<file path="src/rtl/grid_port_arbiter.sv">
// Grid_Mem port-A arbiter: round-robin/lock arbitration between game logic and line-clear engine, plus a full-grid clear sweep.
// Optional build macro GRID_INIT_CLEAR_EN: run a full clear sweep automatically out of reset.
module grid_port_arbiter #(
    parameter int         GRID_CELLS = 200,
    parameter logic [7:0] CLEAR_VAL  = 8'h00
) (
    input  logic       clk,
    input  logic       reset_n,
    input  logic       g_req,
    input  logic       g_we,
    input  logic       g_lock,
    input  logic [7:0] g_addr,
    input  logic [7:0] g_wdata,
    output logic       g_gnt,
    output logic       g_rvalid,
    output logic [7:0] g_rdata,
    input  logic       l_req,
    input  logic       l_we,
    input  logic       l_lock,
    input  logic [7:0] l_addr,
    input  logic [7:0] l_wdata,
    output logic       l_gnt,
    output logic       l_rvalid,
    output logic [7:0] l_rdata,
    input  logic       clear_start,
    output logic       busy_clear,
    output logic       clear_done,
    output logic [7:0] mem_addr,
    output logic [7:0] mem_data,
    output logic       mem_we,
    input  logic [7:0] mem_q
);

    typedef enum logic {RUN = 1'b0, SWEEP = 1'b1} state_t;

`ifdef GRID_INIT_CLEAR_EN
    localparam state_t RST_STATE = SWEEP;
`else
    localparam state_t RST_STATE = RUN;
`endif
    localparam logic [7:0] LAST_CELL = 8'(GRID_CELLS - 1);

    state_t     r_state;
    state_t     w_state_nxt;
    logic [7:0] r_cnt;
    logic       r_last_l;
    logic       r_hold_g;
    logic       r_hold_l;
    logic       r_rd_g;
    logic       r_rd_l;
    logic       r_rvalid_g;
    logic       r_rvalid_l;
    logic       r_done;
    logic [7:0] r_mem_addr;
    logic [7:0] r_mem_data;
    logic       r_mem_we;
    logic       w_gnt_g;
    logic       w_gnt_l;
    logic       w_sweep_last;

    // Grant: a locked holder keeps the port, otherwise ties go to whoever was not granted last.
    always_comb begin
        w_gnt_g = 1'b0;
        w_gnt_l = 1'b0;
        if (reset_n && (r_state == RUN)) begin
            if (r_hold_g && g_req) begin
                w_gnt_g = 1'b1;
            end else if (r_hold_l && l_req) begin
                w_gnt_l = 1'b1;
            end else if (g_req && l_req) begin
                w_gnt_g = r_last_l;
                w_gnt_l = ~r_last_l;
            end else begin
                w_gnt_g = g_req;
                w_gnt_l = l_req;
            end
        end else begin
            w_gnt_g = 1'b0;
            w_gnt_l = 1'b0;
        end
    end

    // Next-state logic for the RUN/SWEEP controller.
    always_comb begin
        w_state_nxt  = r_state;
        w_sweep_last = (r_state == SWEEP) && (r_cnt == LAST_CELL);
        case (r_state)
            RUN: begin
                if (clear_start) begin
                    w_state_nxt = SWEEP;
                end else begin
                    w_state_nxt = RUN;
                end
            end
            SWEEP: begin
                if (w_sweep_last) begin
                    w_state_nxt = RUN;
                end else begin
                    w_state_nxt = SWEEP;
                end
            end
            default: w_state_nxt = RUN;
        endcase
    end

    // Controller state, sweep counter and arbitration history.
    always_ff @(posedge clk or negedge reset_n) begin
        if (!reset_n) begin
            r_state  <= RST_STATE;
            r_cnt    <= 8'd0;
            r_last_l <= 1'b1;
            r_hold_g <= 1'b0;
            r_hold_l <= 1'b0;
            r_done   <= 1'b0;
        end else begin
            r_state  <= w_state_nxt;
            r_hold_g <= w_gnt_g & g_lock;
            r_hold_l <= w_gnt_l & l_lock;
            r_done   <= w_sweep_last;
            if (w_gnt_g) begin
                r_last_l <= 1'b0;
            end else if (w_gnt_l) begin
                r_last_l <= 1'b1;
            end else begin
                r_last_l <= r_last_l;
            end
            if ((r_state == SWEEP) && !w_sweep_last) begin
                r_cnt <= r_cnt + 8'd1;
            end else begin
                r_cnt <= 8'd0;
            end
        end
    end

    // Issue stage plus two-deep read-return pipeline; reads in flight survive into a sweep.
    always_ff @(posedge clk or negedge reset_n) begin
        if (!reset_n) begin
            r_mem_addr <= 8'd0;
            r_mem_data <= 8'd0;
            r_mem_we   <= 1'b0;
            r_rd_g     <= 1'b0;
            r_rd_l     <= 1'b0;
            r_rvalid_g <= 1'b0;
            r_rvalid_l <= 1'b0;
        end else begin
            r_rd_g     <= w_gnt_g & ~g_we;
            r_rd_l     <= w_gnt_l & ~l_we;
            r_rvalid_g <= r_rd_g;
            r_rvalid_l <= r_rd_l;
            if (r_state == SWEEP) begin
                r_mem_addr <= r_cnt;
                r_mem_data <= CLEAR_VAL;
                r_mem_we   <= 1'b1;
            end else if (w_gnt_g) begin
                r_mem_addr <= g_addr;
                r_mem_data <= g_wdata;
                r_mem_we   <= g_we;
            end else if (w_gnt_l) begin
                r_mem_addr <= l_addr;
                r_mem_data <= l_wdata;
                r_mem_we   <= l_we;
            end else begin
                r_mem_we   <= 1'b0;
            end
        end
    end

    assign g_gnt      = w_gnt_g;
    assign l_gnt      = w_gnt_l;
    assign g_rvalid   = r_rvalid_g;
    assign l_rvalid   = r_rvalid_l;
    assign g_rdata    = mem_q;
    assign l_rdata    = mem_q;
    assign busy_clear = (r_state == SWEEP);
    assign clear_done = r_done;
    assign mem_addr   = r_mem_addr;
    assign mem_data   = r_mem_data;
    assign mem_we     = r_mem_we;

endmodule

</file>
<file path="config.mk">
export PLATFORM = ihp-sg13g2
export DESIGN_NAME = grid_port_arbiter
export DESIGN_NICKNAME = d
export VERILOG_FILES = /design/src/rtl/grid_port_arbiter.sv
export SDC_FILE = /design/constraint.sdc
export NUM_CORES = 1
export LEC_CHECK = 0
export BUFFER_PORTS_ARGS = -buffer_cell sg13g2_buf_2
export CORE_MARGIN = 20
export CORE_UTILIZATION = 40
export DETAILED_ROUTE_END_ITERATION = 10
export GPL_TIMING_DRIVEN = 0
export PLACE_DENSITY = 0.78
export SKIP_LAST_GASP = 1
export SLEW_MARGIN = 20
export SYNTH_ARGS = -nofsm -noshare
export SYNTH_HDL_FRONTEND = slang
export SYNTH_SLANG_ARGS = --single-unit
export TNS_END_PERCENT = 5
</file>
<file path="constraint.sdc">
create_clock -name clk -period 1.8 [get_ports clk]
set_input_delay 0.36 -clock clk [delete_from_list [all_inputs] [get_ports clk]]
set_output_delay 0.36 -clock clk [all_outputs]
set_load 0.05 [all_outputs]
</file>
==> results of run 1 <==
==> power by group through the flow <==
stage                     registers [W]  clock network [W]  logic [W]
final                           0.00100           0.000372   0.000106
after global routing           0.000999           0.000416   0.000113
after CTS                       0.00100           0.000381   0.000107
after detailed placement        0.00101                  0   0.000105
after global placement          0.00101                  0   0.000100
after floorplan                 0.00101                  0  0.0000461
==> per-layer routing <==
| metal | share of wire | wire length [µm] | vias up |
|---|---|---|---|
| Metal1 | - | - | 826 |
| Metal2 | 0.50 | 3700 | 630 |
| Metal3 | 0.49 | 3640 | 13 |
| Metal4 | 0.011 | 78 | 0 |
| Metal5 | 0 | 0 | - |
==> flip-flops by register name, summed over array words and instances, names as in the netlist <==
name        cells
r_rd_g          1
l_rvalid        1
r_cnt           8
g_rvalid        1
r_last_l        1
clear_done      1
mem_addr        8
busy_clear      1
mem_we          1
r_rd_l          1
mem_data        8
r_hold_g        1
r_hold_l        1
==> logic make-up after synthesis <==
logic type | Yosys count | synth area share
AND/OR/NAND/NOR | 67 | 0.208
AO/OA/AOI/OAI | 31 | 0.103
multiplexers | 1 | 0.00582
buffers and inverters | 39 | 0.116
flip-flops | 34 | 0.534
XOR/XNOR | 7 | 0.0326
==> area by class of cell <==
type,instances,area share
buffer,24,0.0647
clock buffer,9,0.0317
clock inverter,6,0.00792
inverter,15,0.0229
multi-input combinational,106,0.264
sequential,34,0.404
timing repair buffer,91,0.205
==> final timing paths <==
path                                            from                       to  slack [ns]
worst max-delay path                         reset_n                    g_gnt        0.09
worst min-delay path                r_rd_g$_DFF_PN0_       g_rvalid$_DFF_PN0_        0.19
worst max register to register  busy_clear$_DFF_PN0_         mem_we$_DFF_PN0_        0.57
worst min register to register      r_rd_g$_DFF_PN0_       g_rvalid$_DFF_PN0_        0.19
max in group asynchronous                    reset_n         r_rd_g$_DFF_PN0_        0.95
min in group asynchronous                    reset_n  mem_data[5]$_DFFE_PN0P_        0.35
==> through the flow <==
| stage | cell area (µm²) | utilization | hold WS, ns | total power (W) | setup slack (ns) |
|---|---|---|---|---|---|
| 2_1_floorplan | 3120 | - | 0.184 | 0.00106 | 0.588 |
| 3_3_place_gp | 3830 | 0.525 | 0.185 | 0.00111 | -0.00706 |
| 3_5_place_dp | 3930 | 0.538 | 0.184 | 0.00112 | -0.450 |
| 5_1_grt | 4120 | 0.565 | 0.196 | 0.00153 | 0.0160 |
| 4_1_cts | 4120 | 0.564 | 0.192 | 0.00149 | 0.0307 |
| 6_report | 4120 | 0.565 | 0.191 | 0.00148 | 0.0935 |
==> placed cells by master (no fill, tap or decap) <==
| cell type | instances |
|---|---|
| and4_1 | 1 |
| nand2_1 | 8 |
| nand3b_1 | 9 |
| mux2_1 | 1 |
| xor2_1 | 4 |
| buf_1 | 26 |
| nor3_1 | 1 |
| nor2b_1 | 4 |
| a21o_1 | 2 |
| inv_1 | 20 |
| buf_2 | 82 |
| a21oi_1 | 9 |
| and2_1 | 5 |
| a221oi_1 | 1 |
| nor4_2 | 1 |
| dfrbpq_1 | 34 |
| buf_16 | 1 |
| buf_8 | 5 |
| buf_4 | 10 |
| nor4_1 | 1 |
| xnor2_1 | 3 |
| nand2b_1 | 4 |
| nand3_1 | 12 |
| a22oi_1 | 13 |
| or2_1 | 2 |
| nor2_1 | 13 |
| inv_8 | 1 |
| o21ai_1 | 5 |
| nor3_2 | 2 |
| nor2b_2 | 2 |
| a21oi_2 | 1 |
| nand4_1 | 2 |
==> flow_metrics.env, run 1 <==
export IMPL_status="finished clean"
export IMPL_drv_fanout=0
export IMPL_power_share_sequential=0.676
export IMPL_globalRouteOverflowTotal=0
export IMPL_coreArea_um2=7300
export IMPL_layout_cells_non_filler=285
export IMPL_p_sw_w=0.000240
export IMPL_syn_nets=228
export IMPL_cts_root_buf="buf_4"
export IMPL_synth_seq_cells=34
export IMPL_seq_area_um2=1670
export IMPL_first_pass_iters=4
export IMPL_clock_sinks=34
export IMPL_dieHeight_um=128
export IMPL_p_sw_frac=0.163
export IMPL_cp_top_family="buffers and inverters"
export IMPL_tightest_slew_ns=0.234
export IMPL_portBuffers=79
export IMPL_fin_worst_skew_ns=0.00416
export IMPL_dp_hpwl_um=6150
export IMPL_busiest_layer="Metal2"
export IMPL_nFillCells=395
export IMPL_comb_power_share=0.072
export IMPL_worstSetupPathDepth=10
export IMPL_synthCells=179
export IMPL_synth_common_cells="dfrbpq_1 (34), buf_1 (17), inv_1 (14), a22oi_1 (13), nor2_1 (13)"
export IMPL_grt_first_pass_wirelength_um=10900
export IMPL_synth_most_common_cell="dfrbpq_1"
export IMPL_critical_path_buf_inv_count=8
export IMPL_fin_setup_tns_ns=0
export IMPL_io_pins=88
export IMPL_grt_setup_unrepaired="no"
export IMPL_insertion_delay_ns=0.22
export IMPL_p_leak_nw=229
export IMPL_cts_setup_buffers=0
export IMPL_hold_buffers=0
export IMPL_routedWlPerCell_um=26.0
export IMPL_route_detailed_drc=0
export IMPL_ys_top_cells_by_area="dfrbpq_1 (53%), a22oi_1 (4.5%), buf_1 (4.0%), nand3b_1 (3.7%), nand3_1 (3.5%)"
export IMPL_slew_headroom=0.907
export IMPL_period_share=0.948
export IMPL_hold_path_depth=0
export IMPL_crit_fanout=8
export IMPL_drt_initial_drc_count=58
export IMPL_cts_buffer_depth=2
export IMPL_crit_path_start_kind="primary input"
export IMPL_synth_largest_area_cell="dfrbpq_1"
export IMPL_routabilityCongestion=0.605
export IMPL_via_per_inst=5.15
export IMPL_post_cts_resized=7
export IMPL_cp_common_cell="buf_8"
export IMPL_cp_slowest_cell="buf_2"
export IMPL_grt_max_degree=9
export IMPL_fin_nets=330
export IMPL_intPower_w=0.00124
export IMPL_min_path_type="flip-flop to flip-flop"
export IMPL_critPathCaptureType="output pin"
export IMPL_antenna_found_initial=0
export IMPL_period_needed_ns=1.71
export IMPL_tritoncts="built"
export IMPL_cts_max_level=3
export IMPL_clk_pin_slew_worst_paths_ns=0.04
export IMPL_start_util=0.427
export IMPL_synth_area_per_cell_um2=17.4
export IMPL_multi_input_comb_area_um2=1090
export IMPL_drt_antenna_violating_nets=0
export IMPL_drt_total_wl_um=7420
export IMPL_max_freq_ghz=0.586
export IMPL_die_area_um2=16500
export IMPL_floorplan_rows=22
export IMPL_maxCapViolations=0
export IMPL_synth_area_um2=3120
export IMPL_reg2reg_depth=10
export IMPL_area_delta_synth_final_pct=32.3
export IMPL_power_share_clock=0.252
export IMPL_ys_seq_area_frac=0.534
export IMPL_dr_total_vias=1469
export IMPL_metal2_usage=0.142
export IMPL_power_density_nw_per_um2=358
export IMPL_setup_violations_final=0
export IMPL_drive_gt1_frac=0.368
export IMPL_diodes=0
export IMPL_critPathArrivalTime_ns=1.35
export IMPL_ys_flop_type="dfrbpq_1"
export IMPL_cts_buffers=9
export IMPL_grt_pass1_vias=1658
export IMPL_finalHoldViolCount=0
export IMPL_crit_chain="buf_2 -> buf_8 -> nand3b_1 -> a21o_1 -> buf_8 -> inv_8 -> buf_2 -> buf_16 -> buf_4 -> buf_8"
export IMPL_placed_cells=271
export IMPL_ys_warn_count=1
export IMPL_synth_top_area_share=0.534
export IMPL_slowest_delay_ns=0.14
export IMPL_metal4_usage=0.00145
export IMPL_n_tap_cell=0
export IMPL_critPathKind="primary input to output pin"
export IMPL_drv_slew=0
export IMPL_synth_cell_types=31
export IMPL_ir_drop_v=0.00376
export IMPL_die_x_um=128
export IMPL_grt_util_all_layers=0.0633
export IMPL_critPathRequiredTime_ns=1.44
export IMPL_metal3_usage=0.113
Power figures use the tool's default switching activity.
==> inputs of run 2 (changes only) <==
Settings changed: CORE_MARGIN 20 to 22.
Clock period 1.8 ns to 1.65 ns, I/O delays scaled along.
==> flow_metrics.env, run 2 (same netlist as run 1, synthesis figures left out) <==
export IMPL_floorplan_rows=23
export IMPL_r2r_end="mem_we$_DFF_PN0_"
export IMPL_route_detailed_drc=0
export IMPL_crit_fanout=8
export IMPL_critPathRequiredTime_ns=1.32
export IMPL_dieHeight_um=132
export IMPL_wl_metal2_um=4260
export IMPL_cts_buffers=9
export IMPL_final_common_cell="buf_2"
export IMPL_routabilityCongestion=0.562
export IMPL_diodes=0
export IMPL_portBuffers=79
export IMPL_grt_max_degree=9
export IMPL_highest_layer="Metal4"
export IMPL_cts_setup_buffers=0
export IMPL_min_path_type="flip-flop to flip-flop"
export IMPL_hold_buffers=0
export IMPL_via_per_inst=5.17
export IMPL_period_share=0.975
export IMPL_area_delta_synth_final_pct=32.5
export IMPL_crit_start="reset_n"
export IMPL_pre_cts_ws_ns=-0.553
export IMPL_antenna_found_initial=0
export IMPL_n_tap_cell=0
export IMPL_drv_fanout=0
export IMPL_globalRouteOverflowTotal=0
export IMPL_drt_antenna_violating_nets=0
export IMPL_cts_max_level=3
export IMPL_final_setup_worst_slack_ns=0.0408
export IMPL_critPathArrivalTime_ns=1.28
export IMPL_holdWs_ns=0.194
export IMPL_slew_headroom=0.905
export IMPL_r2r_slack_ns=0.46
export IMPL_cts_root_buf="buf_4"
export IMPL_p_leak_nw=243
export IMPL_dr_total_vias=1473
export IMPL_drt_initial_drc_count=62
export IMPL_grt_setup_unrepaired="yes"
export IMPL_critPathCaptureType="output pin"
export IMPL_cts_buffer_depth=2
export IMPL_status="finished clean"
export IMPL_ir_drop_v=0.00452
export IMPL_nFillCells=449
export IMPL_finalHoldViolCount=0
export IMPL_grt_util_all_layers=0.0620
export IMPL_tightest_slew_ns=0.238
export IMPL_layout_common_cells="buf_2 (82), dfrbpq_1 (34), buf_1 (25)"
export IMPL_fin_worst_skew_ns=0.00548
export IMPL_grt_first_pass_wirelength_um=11400
export IMPL_routedWlPerCell_um=27.3
export IMPL_fin_setup_tns_ns=0
export IMPL_first_pass_iters=4
export IMPL_critPathKind="primary input to output pin"
export IMPL_insertion_delay_ns=0.22
export IMPL_tritoncts="built"
export IMPL_die_x_um=132
export IMPL_coreArea_um2=7640
export IMPL_power_w=0.00162
export IMPL_reg2reg_depth=10
export IMPL_clock_sinks=34
export IMPL_start_util=0.408
export IMPL_clk_pin_slew_worst_paths_ns=0.04
export IMPL_io_pins=88
export IMPL_grt_pass1_vias=1559
export IMPL_crit_path_start_kind="primary input"
export IMPL_max_freq_ghz=0.621
export IMPL_setup_violations_final=0
export IMPL_power_density_nw_per_um2=392
export IMPL_wl_metal4_um=15
export IMPL_die_area_um2=17500
export IMPL_drt_total_wl_um=7780
export IMPL_period_needed_ns=1.61
export IMPL_drv_slew=0
export IMPL_dp_hpwl_um=6400
export IMPL_fin_nets=330
export IMPL_maxCapViolations=0
export IMPL_r2r_start="busy_clear$_DFF_PN0_"
export IMPL_drive_gt1_frac=0.372
export IMPL_wl_metal3_um=3510
export IMPL_crit_path_end="g_gnt"
## run 2: changes by cell type in the layout (fill, tap and decap cells not counted)
| cell | before | now |
|---|---|---|
| buf_4 | 10 | 11 |
| buf_1 | 26 | 25 |
## run 2: cell type report
class                      count  area (µm²)  share of cell area
sequential                    34        1670               0.403
timing repair buffer          91         851               0.206
clock inverter                 6        32.7             0.00791
multi-input combinational    106        1090               0.264
clock buffer                   9         131              0.0316
inverter                      15        94.3              0.0228
buffer                        24         267              0.0646
## run 2: worst min path at each step
stage	startpoint	endpoint	slack (ns)	cells after the start
2_1_floorplan	r_rd_g$_DFF_PN0_	g_rvalid$_DFF_PN0_	0.18	0
3_3_place_gp	r_rd_l$_DFF_PN0_	l_rvalid$_DFF_PN0_	0.18	0
3_5_place_dp	r_rd_l$_DFF_PN0_	l_rvalid$_DFF_PN0_	0.19	0
4_1_cts	r_rd_l$_DFF_PN0_	l_rvalid$_DFF_PN0_	0.20	0
5_1_grt	r_rd_l$_DFF_PN0_	l_rvalid$_DFF_PN0_	0.20	0
6_report	r_rd_l$_DFF_PN0_	l_rvalid$_DFF_PN0_	0.19	0
## run 2: repair_timing
action,4_1_cts,5_1_grt
pin swaps,0,0
hold endpoints to repair,0,0
setup endpoints to repair,9,2
resized for setup,9,1
## run 2: metrics by stage
stage	cell area [µm²]	cells	utilization
2_1_floorplan	3120	179	-
3_3_place_gp	3830	258	0.502
3_5_place_dp	3930	271	0.514
4_1_cts	4130	285	0.541
5_1_grt	4130	285	0.541
6_report	4130	285	0.541
## run 2: critical path: stages
cell and delay, ns:
buf_2 0.10, buf_8 0.10, nand3b_1 0.08, a21o_1 0.13, buf_8 0.10, inv_8 0.02
buf_4 0.11, buf_16 0.08, buf_4 0.12, buf_8 0.10
## run 2: power by group
part / switching [W] / internal [W] / total (W)
Clock: 0.000203 / 0.000210 / 0.000414
Combinational: 0.0000660 / 0.0000500 / 0.000116
Sequential: 0.000000472 / 0.00109 / 0.00109
## run 2: per-layer routing
layer | vias up | global-route usage
Metal3 | 9 | 0.102
Metal1 | 823 | -
Metal2 | 641 | 0.152
Metal5 | - | 0
Metal4 | 0 | 0
==> inputs of run 3 (changes only) <==
Settings changed: ABC_AREA from default to 1, GPL_ROUTABILITY_DRIVEN from default to 0, GPL_TIMING_DRIVEN 0 to default, PLACE_DENSITY 0.78 to 0.77.
==> flow_metrics.env, run 3 <==
export IMPL_n_tap_cell=0
export IMPL_portBuffers=63
export IMPL_dp_hpwl_um=5590
export IMPL_post_cts_resized=0
export IMPL_ys_seq_area_frac=0.512
export IMPL_power_density_nw_per_um2=403
export IMPL_fin_worst_skew_ns=0.00544
export IMPL_synth_top_area_share=0.512
export IMPL_area_delta_synth_final_pct=18.4
export IMPL_die_area_um2=18000
export IMPL_grt_first_pass_wirelength_um=10400
export IMPL_ir_drop_v=0.00292
export IMPL_ys_flop_type="dfrbpq_1"
export IMPL_finalHoldViolCount=0
export IMPL_grt_setup_unrepaired="no"
export IMPL_slowest_delay_ns=0.23
export IMPL_power_share_sequential=0.701
export IMPL_clk_pin_slew_worst_paths_ns=0.04
export IMPL_dr_total_vias=1583
export IMPL_cp_top_family="buffers and inverters"
export IMPL_globalRouteOverflowTotal=0
export IMPL_tritoncts="built"
export IMPL_seq_area_um2=1670
export IMPL_p_sw_w=0.000224
export IMPL_routedWlPerCell_um=23.9
export IMPL_io_pins=88
export IMPL_cts_buffer_depth=2
export IMPL_drv_fanout=0
export IMPL_synth_area_um2=3250
export IMPL_critPathKind="flip-flop to output pin"
export IMPL_ys_top_cells_by_area="dfrbpq_1 (51%), nand2_1 (7.6%), nand3_1 (7.3%), nor2_1 (5.8%), nor2b_1 (4.5%)"
export IMPL_route_detailed_drc=0
export IMPL_p_sw_frac=0.144
export IMPL_antenna_found_initial=0
export IMPL_multi_input_comb_area_um2=1240
export IMPL_synth_largest_area_cell="dfrbpq_1"
export IMPL_start_util=0.417
export IMPL_insertion_delay_ns=0.22
export IMPL_dieHeight_um=134
export IMPL_critPathRequiredTime_ns=1.32
export IMPL_crit_chain="inv_2 -> and3_1 -> nand2_2 -> inv_1 -> buf_2"
export IMPL_max_freq_ghz=0.746
export IMPL_period_share=0.812
export IMPL_power_w=0.00155
export IMPL_synth_seq_cells=34
export IMPL_hold_buffers=0
export IMPL_setup_violations_final=0
export IMPL_final_common_cell="buf_2"
export IMPL_comb_power_share=0.035
export IMPL_cp_slowest_cell="dfrbpq_1"
export IMPL_p_leak_nw=263
export IMPL_clock_sinks=34
export IMPL_synthCells=221
export IMPL_fin_setup_tns_ns=0
export IMPL_layout_common_cells="buf_2 (64), nand2_1 (34), dfrbpq_1 (34)"
export IMPL_grt_pass1_vias=1601
export IMPL_synth_common_cells="dfrbpq_1 (34), nand2_1 (34), nand3_1 (26), nor2_1 (26), buf_1 (18)"
export IMPL_grt_max_degree=9
export IMPL_drive_gt1_frac=0.283
export IMPL_intPower_w=0.00133
export IMPL_drv_slew=0
export IMPL_maxCapViolations=0
export IMPL_cts_setup_buffers=0
export IMPL_critPathCaptureType="output pin"
export IMPL_grt_util_all_layers=0.0544
export IMPL_drt_antenna_violating_nets=0
export IMPL_coreArea_um2=7800
export IMPL_ys_warn_count=1
export IMPL_fin_nets=335
export IMPL_slew_headroom=0.887
export IMPL_drt_total_wl_um=6940
export IMPL_status="finished clean"
export IMPL_critPathArrivalTime_ns=1.01
export IMPL_crit_fanout=8
export IMPL_critical_path_buf_inv_count=3
export IMPL_floorplan_rows=23
export IMPL_min_path_type="flip-flop to flip-flop"
export IMPL_crit_path_start_kind="flip-flop"
export IMPL_period_needed_ns=1.34
export IMPL_cts_buffers=9
export IMPL_cts_max_level=3
export IMPL_power_share_clock=0.264
export IMPL_tightest_slew_ns=0.285
export IMPL_nFillCells=476
export IMPL_first_pass_iters=4
export IMPL_drt_initial_drc_count=85
export IMPL_via_per_inst=5.46
export IMPL_synth_area_per_cell_um2=14.7
export IMPL_synth_cell_types=21
export IMPL_cts_root_buf="buf_4"
export IMPL_diodes=0
export IMPL_syn_nets=270
export IMPL_die_x_um=134
-- run 3: metrics by stage --
stage / instances / area, µm² / utilization / setup WS (ns) / hold WS [ns]
after floorplan: 221 / 3250 / - / 0.524 / 0.184
after global placement: 275 / 3690 / 0.473 / 0.356 / 0.184
after detailed placement: 275 / 3690 / 0.473 / 0.304 / 0.184
after CTS: 290 / 3850 / 0.494 / 0.294 / 0.193
after global routing: 290 / 3850 / 0.494 / 0.186 / 0.198
final: 290 / 3850 / 0.494 / 0.310 / 0.194
-- run 3: layout make-up --
| type | count | area share |
|---|---|---|
| multi-input cells | 146 | 0.322 |
| flip-flops and latches | 34 | 0.432 |
| clock inverters | 6 | 0.00848 |
| clock buffers | 9 | 0.0339 |
| inverters | 16 | 0.0240 |
| repair buffers | 79 | 0.179 |
-- run 3: logic make-up after synthesis --
group | count (synthesis) | share of synthesized area
AO/OA/AOI/OAI | 19 | 0.0541
AND/OR/NAND/NOR | 127 | 0.327
buffers and inverters | 41 | 0.107
flip-flops | 34 | 0.512
-- run 3: power by group through the flow --
stage | Clock [W] | Combinational, W | Sequential, W
5_1_grt | 0.000458 | 0.0000582 | 0.00109
2_1_floorplan | 0 | 0.0000477 | 0.00110
4_1_cts | 0.000422 | 0.0000538 | 0.00109
6_report | 0.000411 | 0.0000538 | 0.00109
3_3_place_gp | 0 | 0.0000531 | 0.00110
3_5_place_dp | 0 | 0.0000534 | 0.00110
-- run 3: worst reg2reg max path, delay by kind of cell (launching register included) --
family,cells,stage delay [ns]
AND/OR/NAND/NOR,4,0.50
buffers and inverters,3,0.38
flip-flops,1,0.23
AO/OA/AOI/OAI,1,0.07
-- run 3: final timing paths --
path / start / to / slack [ns] / cells after the start
max in group asynchronous: reset_n / r_cnt[5]$_DFF_PN0_ / 0.62 / 4
min in group asynchronous: reset_n / mem_addr[6]$_DFFE_PN0P_ / 0.48 / 2
setup reg to reg: busy_clear$_DFF_PN0_ / mem_data[3]$_DFFE_PN0P_ / 0.35 / 8
hold reg to reg: r_rd_l$_DFF_PN0_ / l_rvalid$_DFF_PN0_ / 0.19 / 0
setup / recovery: busy_clear$_DFF_PN0_ / l_gnt / 0.31 / 5
hold / removal: r_rd_l$_DFF_PN0_ / l_rvalid$_DFF_PN0_ / 0.19 / 0
-- run 3: layer usage --
metal	vias up	track usage	wire (µm)
Metal1	853	-	-
Metal2	699	0.144	3750
Metal3	31	0.0811	3010
Metal4	0	0.000265	184
Metal5	-	0	0
